$ cat src/rtl/bram_stream_reader.sv
// Streams a run of consecutive BRAM words out as a valid/ready stream.
// A 2-entry output FIFO absorbs the 1-cycle read latency so backpressure never drops or repeats a beat.
module bram_stream_reader #(
    parameter int RAM_WIDTH  = 64,
    parameter int RAM_DEPTH  = 512,
    parameter int LEN_WIDTH  = $clog2(RAM_DEPTH) + 1,
    localparam int ADDR_WIDTH = $clog2(RAM_DEPTH)
) (
    input  logic                  clock_i,
    input  logic                  reset_n_i,
    input  logic                  start_i,
    input  logic                  abort_i,
    input  logic [ADDR_WIDTH-1:0] base_addr_i,
    input  logic [LEN_WIDTH-1:0]  length_i,
    output logic                  busy_o,
    output logic                  done_o,
    output logic [ADDR_WIDTH-1:0] addr_b_o,
    input  logic [RAM_WIDTH-1:0]  data_b_i,
    output logic [RAM_WIDTH-1:0]  data_o,
    output logic                  valid_o,
    output logic                  last_o,
    input  logic                  ready_i
);

    typedef enum logic {IDLE, READ} state_t;

    state_t                state_q, state_d;
    logic [ADDR_WIDTH-1:0] addr_q, addr_d;
    logic [ADDR_WIDTH-1:0] next_addr_q, next_addr_d;
    logic [LEN_WIDTH-1:0]  remaining_q, remaining_d;
    logic                  inflight_q, inflight_d;
    logic                  inflight_last_q, inflight_last_d;
    logic                  done_q, done_d;
    logic [RAM_WIDTH-1:0]  data0_q, data0_d, data1_q, data1_d;
    logic                  last0_q, last0_d, last1_q, last1_d;
    logic [1:0]            count_q, count_d;

    logic                  pop;
    logic                  issue;
    logic [2:0]            occupancy;

    assign valid_o  = (count_q != 2'd0);
    assign last_o   = last0_q & valid_o;
    assign data_o   = data0_q;
    assign addr_b_o = addr_q;
    assign busy_o   = (state_q == READ);
    assign done_o   = done_q;

    assign pop       = valid_o & ready_i;
    // Occupancy after this cycle's pop, counting the word still on its way out of the BRAM.
    assign occupancy = 3'(count_q) + 3'(inflight_q) - 3'(pop);
    assign issue     = (state_q == READ) && (remaining_q != '0) && (occupancy < 3'd2);

    always_comb begin
        state_d         = state_q;
        addr_d          = addr_q;
        next_addr_d     = next_addr_q;
        remaining_d     = remaining_q;
        inflight_d      = 1'b0;
        inflight_last_d = inflight_last_q;
        done_d          = 1'b0;
        data0_d         = data0_q;
        data1_d         = data1_q;
        last0_d         = last0_q;
        last1_d         = last1_q;
        count_d         = count_q;

        if (pop) begin
            data0_d = data1_q;
            last0_d = last1_q;
            count_d = count_q - 2'd1;
        end
        // The returning word lands in the first free slot once the pop has shifted the head.
        if (inflight_q) begin
            if (count_d == 2'd0) begin
                data0_d = data_b_i;
                last0_d = inflight_last_q;
                count_d = 2'd1;
            end else if (count_d == 2'd1) begin
                data1_d = data_b_i;
                last1_d = inflight_last_q;
                count_d = 2'd2;
            end
        end

        if (issue) begin
            addr_d          = next_addr_q;
            next_addr_d     = (next_addr_q == ADDR_WIDTH'(RAM_DEPTH - 1)) ? '0 : next_addr_q + 1'b1;
            remaining_d     = remaining_q - 1'b1;
            inflight_d      = 1'b1;
            inflight_last_d = (remaining_q == LEN_WIDTH'(1));
        end

        case (state_q)
            IDLE: begin
                if (start_i) begin
                    if (length_i == '0) begin
                        done_d = 1'b1;
                    end else begin
                        state_d     = READ;
                        next_addr_d = base_addr_i;
                        remaining_d = length_i;
                    end
                end
            end
            READ: begin
                // Abort takes priority over a final handshake in the same cycle.
                if (abort_i) begin
                    state_d     = IDLE;
                    remaining_d = '0;
                    inflight_d  = 1'b0;
                    count_d     = 2'd0;
                end else if (pop && last0_q) begin
                    state_d = IDLE;
                    done_d  = 1'b1;
                end
            end
            default: state_d = IDLE;
        endcase
    end

    always_ff @(posedge clock_i or negedge reset_n_i) begin
        if (!reset_n_i) begin
            state_q         <= IDLE;
            addr_q          <= '0;
            next_addr_q     <= '0;
            remaining_q     <= '0;
            inflight_q      <= 1'b0;
            inflight_last_q <= 1'b0;
            done_q          <= 1'b0;
            data0_q         <= '0;
            data1_q         <= '0;
            last0_q         <= 1'b0;
            last1_q         <= 1'b0;
            count_q         <= 2'd0;
        end else begin
            state_q         <= state_d;
            addr_q          <= addr_d;
            next_addr_q     <= next_addr_d;
            remaining_q     <= remaining_d;
            inflight_q      <= inflight_d;
            inflight_last_q <= inflight_last_d;
            done_q          <= done_d;
            data0_q         <= data0_d;
            data1_q         <= data1_d;
            last0_q         <= last0_d;
            last1_q         <= last1_d;
            count_q         <= count_d;
        end
    end

endmodule
$ cat config.mk
export PLATFORM = ihp-sg13g2
export DESIGN_NAME = bram_stream_reader
export DESIGN_NICKNAME = d
export VERILOG_FILES = /design/src/rtl/bram_stream_reader.sv
export SDC_FILE = /design/constraint.sdc
export NUM_CORES = 1
export LEC_CHECK = 0
export BUFFER_PORTS_ARGS = -buffer_cell sg13g2_buf_4
export CAP_MARGIN = 20
export CORE_ASPECT_RATIO = 0.6
export CORE_MARGIN = 25
export CORE_UTILIZATION = 59
export DETAILED_ROUTE_END_ITERATION = 8
export GPL_TIMING_DRIVEN = 0
export HOLD_SLACK_MARGIN = 0.12
export PLACE_DENSITY = 0.87
export SLEW_MARGIN = 25
export SYNTH_ARGS = -nofsm -noshare
export SYNTH_HDL_FRONTEND = slang
export SYNTH_SLANG_ARGS = --single-unit
$ cat constraint.sdc
create_clock -name clock_i -period 3.05 [get_ports clock_i]
set_input_delay 0.305 -clock clock_i [delete_from_list [all_inputs] [get_ports clock_i]]
set_output_delay 0.305 -clock clock_i [all_outputs]
set_load 0.05 [all_outputs]
======== Yosys cells after proc, flatten, opt, wreduce, memory -nomap -nowiden ========
Cells that the tools add are included.
storage, ports and cells
  output and inout port bits .............. 77
  bits of input ports ..................... 88
  bits in registers ....................... 164
  logic and storage cells ................. 68
operators by class
  bitwise gates (word level) .............. 4
  mux-type cells .......................... 35
  $lt $le $gt $ge ......................... 1
  equality and inequality tests ........... 3
  $add $sub $neg .......................... 5
  reductions and logical operators ........ 8
operator list
  kind                     count
  $mux W64                 3
  $mux W9                  5
  $mux W10                 4
  $pmux W10 S2             1
  $mux W1                  14
  $mux W2                  6
  $eq A10 B1 Y1 const B    1
  $logic_not A10 Y1        1
  $reduce_bool A10 Y1      1
  $sub A10 B1 Y10 const B  1
  $add A9 B1 Y9 const B    1
  $eq A9 B9 Y1 const B     1
  $pmux W1 S2              2
  $add A2 B1 Y3            1
  $logic_and A1 B1 Y1      3
  $lt A3 B2 Y1 const B     1
  $reduce_and A3 Y1        1
  $sub A3 B1 Y3            1
  $and A1 B1 Y1            2
  $eq A2 B1 Y1 const B     1
  $logic_not A2 Y1         1
  $not A1 Y1               2
  $reduce_bool A2 Y1       1
  $sub A2 B1 Y2 const B    1

======== Depth between registers and ports, before layout ========
Gate-level depths: netlist (run 1).
  word-level depth ........................ 9
  gate-level depth with buffers ........... 9
  gate-level depth less buffers ........... 6

======== Least setup slack after synthesis (run 1) ========
No wires, ideal clock.
  kind .................................... input -> register
  from .................................... input port ready_i
  to ...................................... register remaining_q[5]
  cell stages on the path ................. 9
  buffers on the path ..................... 3
  data arrival time ....................... 1108 ps
  library setup time ...................... 131 ps
  setup slack ............................. 1811 ps
  cells stage by stage .................... buf_8 > inv_1 > o21ai_1 > and3_1 > buf_2 > buf_8 > nand3b_1 > xor2_1 > o21ai_1
on the way
  cells in the longest elaborated chain, start to end .. 8
ends and longest elaborated chain
  element                 RTL line  RTL
  start: declaration      22        input logic ready_i
  $and A1 B1 Y1 *         49        assign pop = valid_o & ready_i;
  $sub A3 B1 Y3 *         51        assign occupancy = 3'(count_q) + 3'(inflight_q) - 3'(pop);
  $lt A3 B2 Y1 *          52        assign issue = (state_q == READ) && (remaining_q != '0) && (occupancy < 3'd2);
  $logic_and A1 B1 Y1 *   52
  $mux W10 *              86        if (issue) begin
  $mux W10                97        if (length_i == '0) begin
  $mux W10                96        if (start_i) begin
  $pmux W10 S2 *          94        case (state_q)
  via remaining_d[5]      30        logic [LEN_WIDTH-1:0] remaining_q, remaining_d;
  end signal: assignment  140       remaining_q <= remaining_d;
  end: declaration        30
Mark *: on every way through the listed nets, which the timed path passes. The rest lies on a longest branch.
A chain may end at the register's enable or synchronous reset.

======== Worst setup path after layout (run 1) ========
  from .................................... register remaining_q[7]
  to ...................................... register addr_q[5] (netlist: addr_b_o[5])
on the way
  cells in the longest elaborated chain, start to end .. 3
ends and longest elaborated chain
  element                           RTL line  RTL
  $reduce_bool A10 Y1               52
  $logic_and A1 B1 Y1 (2 in a row)  52
  end signal: assignment            138       addr_q <= addr_d;
  end: declaration                  28        logic [ADDR_WIDTH-1:0] addr_q, addr_d;
Every way passes these cells.

==> metrics.txt, run 1 <==
residual DRC count 0; R2R cell count 8; max incr delay on CP 300 ps; CP cell instances nor4_2, nand4_1, nand4_1, buf_8, buf_1, buf_8, buf_1, mux2_1; Die W 244 um; Area contributors post-synth dfrbpq_1 (60%), a21oi_1 (9.7%), mux2_1 (9.5%); internal reg-to-reg setup slack 1080 ps; final hold violations 0; Distinct cells, synth 28; final HPWL from detailed placement 24500 um; initial drt markers 540; share of cells above drive strength 1 22.5%; largest net degree at the start of global routing 17; CTS H-tree depth 5; Worst Setup Slack, final 1080 ps; tap cells 0; CTS Sinks 164; CTS tree done; crit path launch remaining_q[7]; total track usage 11.6%; clk slew on worst S/H paths 30 ps; clock buffer count from CTS 49; min Tclk post-route 1970 ps; Post-CTS Setup Bufs 0; Synth Area per Inst 19.5 um2; P&R area growth vs syn 41.4%; diode count 0; Cell Rows 30; Via Count 6744; reg-to-reg endpoint addr_b_o[5]; skew final 6.55 ps; setup TNS 0 ps; Syn. warnings 1; Layout Utilization 85.9%; r2r startpoint remaining_q[7]; Post-Place Setup Slack 1180 ps; critical path class flip-flop to flip-flop; Ports 165; final WL 36300 um; Worst Hold Class primary input to flip-flop; syn nets 771; crit path max fanout 8; Leak 400 nW; Final GP Congestion 0.535; clk root buf buf_8; Pwr Density 555 nW/um2; max-fanout violation count 1; count of antenna-violating nets left after detailed routing 0; Fmax 508 MHz; CP Capture Type flip-flop; final-report setup violation count 0; vias per std cell 6.50; core area 21900 um2; Die Y-Extent 166 um; I/O Buffers 163; Synth top area share 60.3%; later-pin clock latency in the skew report 370 ps; GR Overflow Total 0; DRT Pass-1 Iters 7; outcome finished, violations left; Setup crit start kind flip-flop; Initial Util 60.7%; post-synthesis sequential area ratio 60.3%; largest area contributor in the synthesized netlist dfrbpq_1; Max Slew Vio Count 0; crit path to addr_b_o[5]; first-pass GRT wire length 53500 um; Final Net Count 1124; VDD IR-drop max 7240 uV; Slew HR 88.5%; Yosys reg bits 164; Max Cap Viol 0; failing checks fanout limit; Worst EP arrival 2210 ps; post-synthesis cell area 13300 um2; Overall Power 10.4 mW; drt wl/cell 35.0 um; initial antenna violation count 0; Worst Max-Slew Pin Slew 289 ps; data required time of the critical path 3300 ps; CP max-delay cell nand4_1; full die area 40600 um2; vias in the first global route 6808; CTS max path bufs 3; post-route clock period utilization 64.6%; RSZ-0062 raised after global routing false; Mapped Cells 683
-- power breakdown --
group / total [mW] / switching [mW] / internal, mW
clock network: 2.30 / 0.740 / 1.56
logic: 3.36 / 1.96 / 1.41
registers: 4.78 / 0.438 / 4.35
-- cells in the final DEF (no fill, tap or decap), types with 23 or more instances in the layout --
cell,instances
a21oi_1,143
dfrbpq_1,164
buf_1,102
nand2_1,23
dlygate4sd3_1,68
mux2_1,70
buf_4,163
nor2_1,83
and2_1,69
buf_8,37
-- state kept, by name, summed over array words and instances, names as in the netlist --
signal           cells
last0_q              1
done_o               1
addr_b_o             9
data1_q             64
count_q              2
busy_o               1
inflight_last_q      1
last1_q              1
remaining_q         10
inflight_q           1
next_addr_q          9
data_o              64
-- cells by family after synthesis --
| kind of cell | Yosys count | share of synthesized area (%) |
|---|---|---|
| simple gates | 209 | 13.3 |
| flops | 164 | 60.3 |
| compound gates | 167 | 11.5 |
| buf+inv | 57 | 3.65 |
| xor+xnor | 16 | 1.74 |
| mux | 70 | 9.53 |
-- synth_stat cells --
cell type	instances
a21o_1	2
a21oi_1	143
a22oi_1	3
and2_1	69
and3_1	2
and4_1	1
buf_1	31
buf_2	13
buf_8	4
dfrbpq_1	164
inv_1	9
mux2_1	70
nand2_1	23
nand2b_1	5
nand3_1	7
nand3b_1	3
nand4_1	4
nor2_1	83
nor2_2	2
nor2b_1	2
nor3_1	1
nor3_2	2
nor4_1	3
nor4_2	1
o21ai_1	19
or2_1	1
xnor2_1	9
xor2_1	7
-- layout make-up --
cell class	instances	area, um2
sequential	164	8030
inverter	9	49.0
clock buffer	49	1500
timing repair buffer	302	3990
clock inverter	4	21.8
buffer	48	437
multi-input combinational	462	4800
fill	654	3100
-- worst max-delay path: cells and delay by family (launching register included) --
| family | cells | cell delay [ps] |
|---|---|---|
| mux | 1 | 220 |
| buf+inv | 4 | 710 |
| flops | 1 | 190 |
| simple gates | 3 | 730 |
-- worst min path at each step --
stage | start | endpoint | slack [ps] | depth (start not counted)
after CTS | data_b_i[9] | data_o[9] | 120 | 3
final | data_b_i[35] | data_o[35] | 130 | 3
after global placement | addr_b_o[6] | addr_b_o[6] | 280 | 2
after global routing | data_b_i[56] | data1_q[56] | 120 | 2
after detailed placement | addr_b_o[6] | addr_b_o[6] | 290 | 2
after floorplan | inflight_last_q | inflight_last_q | 270 | 2
-- per-layer routing --
layer	routed length, um	share of wire (%)	GRT usage [%]
Metal2	19500	54	30.4
Metal3	14800	41	16.8
Metal4	1950	5.4	0.295
Metal5	100	0.28	0
-- stage by stage --
step                area [um2]  hold slack [ps]  instances
finish                   18800              135       1038
global route             18800              121       1038
CTS                      18800              120       1034
detailed placement       16200              286        917
global placement         15700              275        846
floorplan                13300              272        683
-- timing repair --
item,CTS,global route
endpoints found under the hold margin,72,6
gates resized for setup,0,0
hold buffers,64,4
No activity file was read; power rests on OpenSTA's default activity.
==> run 2, diff against run 1 <==
ABC_AREA = 1   (was not set)
CORE_UTILIZATION = 50   (was 59)
PLACE_DENSITY = 0.79   (was 0.87)
clock period = 1.68 ns   (was 3.05 ns; I/O delays follow)
==> metrics.txt, run 2 <==
Synth Area per Inst 15.9 um2 (-18%); grt Metal3 use 16.1% (-0.75 points); hold_sp ready_i; CTS H-tree depth 5 (unchanged); GR peak layer Metal2; post-route clock period utilization 104% (+39 points); Worst Max-Slew Pin Slew 254 ps (-35.8 ps); final WL 35500 um (-2.2%); Max Cap Viol 0 (unchanged); Cell Rows 33 (+10%); Worst Hold Class primary input to flip-flop; skew final 6.84 ps (+0.287 ps); internal reg-to-reg setup slack -60 ps (-1140 ps); Hold Path Sink data_o[2]; share of cells above drive strength 1 21.5% (-1.0 points); Post-DP Area 16300 um2 (+0.73%); drt wl/cell 28.5 um (-18%); first-pass GRT wire length 53900 um (+0.77%); DRT Pass-1 Iters 4 (-3); Via Count 7320 (+8.5%); r2r startpoint count_q[0]; largest net degree at the start of global routing 17 (unchanged); most common cell in the netlist dfrbpq_1; core area 26300 um2 (+20%); Mapped Cells 840 (+23%); clock buffer count from CTS 49 (unchanged); most frequent cells in the layout buf_4 (171), inv_1 (163), dfrbpq_1 (159); tap cells 0 (unchanged); Ports 165 (unchanged); initial antenna violation count 0 (unchanged); Slew HR 89.9% (+1.4 points); Max Slew Vio Count 0 (unchanged); post-synthesis cell area 13400 um2 (+0.50%); min Tclk post-route 1740 ps (-228 ps); RSZ-0062 raised after global routing true; Yosys reg bits 164 (unchanged); grt Metal2 use 24.7% (-5.8 points); I/O Buffers 164 (+0.61%); Fmax 574 MHz (+13%); outcome finished, violations left; Leak 602 nW (+50%); full die area 46200 um2 (+14%); later-pin clock latency in the skew report 370 ps (about the same); GR Overflow Total 0 (unchanged); Pwr Density 895 nW/um2 (+61%); Area contributors post-synth dfrbpq_1 (60%), a21oi_1 (9.6%), inv_1 (6.5%); P&R area growth vs syn 46.6%; commonest non-fill, non-tap cell in the layout buf_4; reg-to-reg endpoint next_addr_q[7]; count of antenna-violating nets left after detailed routing 0 (unchanged); Syn. warnings 1 (unchanged); Layout Utilization 74.7% (-11 points); initial drt markers 464 (-14%); residual DRC count 0 (unchanged); CTS max path bufs 3 (unchanged); prevailing post-synth register cell dfrbpq_1; final HPWL from detailed placement 25600 um (+4.2%); Die Y-Extent 177 um (+6.2%); Setup crit start kind flip-flop; CP Capture Type flip-flop; Final Net Count 1331 (+18%); syn nets 928 (+20%); final instance area 19600 um2 (+4.2%); worst hold path depth 4 (+1); diode count 0 (unchanged); critical path class flip-flop to flip-flop; post-synthesis sequential area ratio 60.0% (-0.30 points); R2R cell count 14 (+6); Initial Util 50.9% (-9.8 points); most frequent cells after synthesis dfrbpq_1 (164), inv_1 (160), a21oi_1 (141), o21ai_1 (90), nor2_1 (87); Synth top area share 60.0% (-0.30 points); clk root buf buf_8; GRT Metal4 Usage 0.683% (+0.39 points); total track usage 10.1% (-1.5 points); Distinct cells, synth 24 (-14%); final hold violations 0 (unchanged); final-report setup violation count 4 (+4); data required time of the critical path 1930 ps (-1370 ps); failing checks fanout limit, setup timing; vias per std cell 5.88 (-9.5%); CTS Sinks 164 (unchanged); vias in the first global route 7558 (+11%); Die W 261 um (+7.1%); largest area contributor in the synthesized netlist dfrbpq_1; Final GP Congestion 0.530 (-0.97%); clk slew on worst S/H paths 30 ps (about the same); Worst EP arrival 1990 ps (-220 ps); Worst Setup Slack, final -60.9 ps (-1140 ps); VDD IR-drop max 12200 uV (+68%); crit path max fanout 5 (-3); CTS tree done; max-fanout violation count 1 (unchanged)
[run 2: logic make-up (layout without fill, tap and decap cells)]
logic type      Yosys count  after routing  synth area share [%]
xor+xnor                  1              1                 0.108
simple gates            222            222                  13.7
buf+inv                 213            618                  9.58
mux                       2              2                 0.271
flops                   164            164                  60.0
compound gates          238            238                  16.3
[run 2: worst max-delay path, cell delays in order, from the launching register on]
cell and delay, ps:
dfrbpq_2 190, inv_4 40, nand3_1 40, nand2_2 100
buf_1 100, nand2_2 30, nand2_2 50, nor3_2 160
nand4_1 200, buf_2 130, nor3_2 200, nand3_1 180
buf_1 100, nand3_1 50, o21ai_1 50
[run 2: routing by layer]
metal   wire length, um  share of wire [%]  vias to the layer above
Metal1                -                  -                     3646
Metal2            18000                 51                     3437
Metal3            15800                 44                      237
Metal4             1760                5.0                        0
Metal5                0                  0                        -
[run 2: layout make-up]
cell class / instances / area [um2]
plain buffers: 47 / 365
clock buffers: 49 / 1500
clock inverters: 4 / 21.8
fillers: 1092 / 6660
inverters: 165 / 924
multi-input cells: 463 / 4120
flip-flops and latches: 164 / 8040
repair buffers: 353 / 4650
[run 2: power by group]
part | switching [mW] | internal, mW
combinational | 3.32 | 1.95
sequential | 0.512 | 7.66
clock | 1.31 | 2.83
[run 2: repair_timing]
item / 4_1_cts / 5_1_grt
resized for setup: 15 / 33
endpoints found under the setup margin: 59 / 117
pin swaps: 0 / 12
setup buffers: 0 / 27
hold buffers: 87 / 0
hold endpoints to repair: 152 / 0
[run 2: per-stage QoR]
step	TNS, ps	worst slack, ps	instances	power [mW]	hold slack (ps)
final	-128	-60.9	1245	17.6	225
after global routing	-2990	-165	1245	18.3	228
after CTS	0	8.71	1220	17.4	133
after detailed placement	-3900	-128	1080	13.1	282
after global placement	-68.8	-32.8	1004	12.8	278
after floorplan	0	237	840	11.0	224
[run 2: worst max path at each step]
stage | startpoint | end | slack [ps] | cells after the start
detailed placement | ready_i | remaining_q[8] | -130 | 15
floorplan | busy_o | remaining_q[8] | 240 | 13
finish | count_q[0] | next_addr_q[7] | -60 | 14
global placement | length_i[5] | remaining_q[8] | -30 | 9
CTS | ready_i | data_o[51] | 9 | 14
global route | count_q[0] | next_addr_q[7] | -160 | 14
==> run 3, diff against run 2 <==
BUFFER_PORTS_ARGS = -buffer_cell sg13g2_buf_1   (was -buffer_cell sg13g2_buf_4)
==> metrics.txt, run 3 (same netlist as run 2, synthesis figures left out) <==
setup TNS 0 ps (+128 ps); Post-DP Area 15100 um2 (-7.3%); P&R area growth vs syn 36.4%; share of cells above drive strength 1 7.81% (-14 points); failing checks fanout limit; first-pass GRT wire length 51500 um (-4.4%); tap cells 0 (unchanged); count of antenna-violating nets left after detailed routing 0 (unchanged); drt wl/cell 27.5 um (-3.5%); max incr delay on CP 200 ps (about the same); internal reg-to-reg setup slack 50 ps (+110 ps); clock buffer count from CTS 49 (unchanged); Initial Util 50.9% (unchanged); hold_ws 173 ps (-51.8 ps); min Tclk post-route 1630 ps (-111 ps); Ports 165 (unchanged); vias in the first global route 7486 (-0.95%); initial drt markers 323 (-30%); Pwr Density 919 nW/um2 (+2.6%); critical path's most frequent cell nand2_2; vias per std cell 5.75 (-2.3%); commonest non-fill, non-tap cell in the layout buf_1; DR WL Metal3 15300 um (-3.4%); diode count 0 (unchanged); final instance area 18300 um2 (-7.0%); CTS tree done; CP Capture Type flip-flop; Post-Place Setup Slack -173 ps (-44.7 ps); data required time of the critical path 1930 ps (about the same); outcome finished, violations left; residual DRC count 0 (unchanged); most frequent cells in the layout buf_1 (275), inv_1 (164), dfrbpq_1 (163); clk slew on worst S/H paths 30 ps (about the same); Die W 261 um (unchanged); later-pin clock latency in the skew report 370 ps (about the same); max-fanout violation count 1 (unchanged); final HPWL from detailed placement 25100 um (-1.8%); Fmax 613 MHz (+6.8%); CTS H-tree depth 5 (unchanged); final WL 33800 um (-4.8%); RSZ-0062 raised after global routing true; Max Slew Vio Count 0 (unchanged); DRT Pass-1 Iters 4 (unchanged); CTS max path bufs 3 (unchanged); Setup crit start kind flip-flop; clk root buf buf_8; I/O Buffers 164 (unchanged); crit path max fanout 8 (+3); CP cell instances inv_4, nand3_1, nand2_2, a21oi_2, nand2_2, buf_8, buf_4, inv_4, nand3_1, nor3_2, nand2_2, nor2_1, nand2b_1, a21oi_2, nand2b_1; Worst Max-Slew Pin Slew 262 ps (+8.55 ps); Fillers 1199 (+9.8%); Worst Path Buf+Inv 4 (unchanged); Leak 650 nW (+8.1%); CP top delay family simple AND/OR/NAND/NOR gates; GR Overflow Total 0 (unchanged); post-route clock period utilization 97.0% (-6.6 points); total track usage 9.61% (-0.49 points); final-report setup violation count 0 (-4); Layout Utilization 69.5% (-5.2 points); largest net degree at the start of global routing 17 (unchanged); Metal2 WL 17200 um (-4.3%); CTS Sinks 164 (unchanged); core area 26300 um2 (unchanged); final hold violations 0 (unchanged); Metal4 WL 1360 um (-23%); Cell Rows 33 (unchanged); Final Net Count 1315 (-1.2%); Worst Setup Slack, final 50.0 ps (+111 ps); VDD IR-drop max 11700 uV (-4.1%); Final GP Congestion 0.534 (+0.66%); Max Cap Viol 0 (unchanged); Slew HR 89.5% (-0.34 points); Via Count 7063 (-3.5%); Die Y-Extent 177 um (unchanged); full die area 46200 um2 (unchanged); critical path class flip-flop to flip-flop; initial antenna violation count 0 (unchanged); CP max-delay cell dfrbpq_2; Worst Hold Class primary input to flip-flop; skew final 6.37 ps (-0.470 ps); Worst EP arrival 1880 ps (-110 ps)
[run 3: routing by layer]
metal   GRT usage, %  vias up  share of wire (%)
Metal1             -     3618                  -
Metal2          23.0     3243                 51
Metal3          15.8      202                 45
Metal4         0.503        0                4.0
Metal5             0        -                  0
[run 3: path summary, 6_finish.rpt]
path                       depth (start not counted)        endpoint        start
min in group asynchronous                          3      data_o[56]    reset_n_i
max reg2reg                                       15  remaining_q[8]   count_q[0]
max in group asynchronous                          5      data_o[44]    reset_n_i
min reg2reg                                        2     addr_b_o[7]  addr_b_o[7]
max                                               15  remaining_q[8]   count_q[0]
min                                                4      count_q[1]      ready_i
[run 3: timing repair]
item	4_1_cts	5_1_grt
pin swaps	0	7
resized for setup	6	28
hold buffers	86	0
hold endpoints to repair	152	0
setup buffers	0	10
setup endpoints to repair	50	111
[run 3: metrics by stage]
stage | cells | power [mW]
6_report | 1229 | 16.8
3_3_place_gp | 1004 | 12.2
2_1_floorplan | 840 | 11.0
4_1_cts | 1219 | 16.7
3_5_place_dp | 1080 | 12.4
5_1_grt | 1229 | 17.5
[run 3: worst reg2reg max path: stages (launching register included)]
cell and delay [ps]:
dfrbpq_2 200, inv_4 30, nand3_1 50, nand2_2 80, a21oi_2 130, nand2_2 80
buf_8 80, buf_4 100, inv_4 50, nand3_1 160, nor3_2 170, nand2_2 90
nor2_1 70, nand2b_1 90, a21oi_2 70, nand2b_1 70
[run 3: power by group]
group / internal, mW / total, mW / switching [mW]
clock network: 2.83 / 4.15 / 1.33
logic: 1.28 / 4.51 / 3.23
registers: 7.65 / 8.11 / 0.458
[run 3: area by class of cell]
| cell class | count | area [um2] | area share, % |
|---|---|---|---|
| inverters | 165 | 914 | 5.01 |
| clock inverters | 4 | 21.8 | 0.119 |
| clock buffers | 49 | 1500 | 8.24 |
| plain buffers | 48 | 370 | 2.03 |
| repair buffers | 336 | 3300 | 18.1 |
| flip-flops and latches | 164 | 8040 | 44.0 |
| multi-input cells | 463 | 4110 | 22.5 |
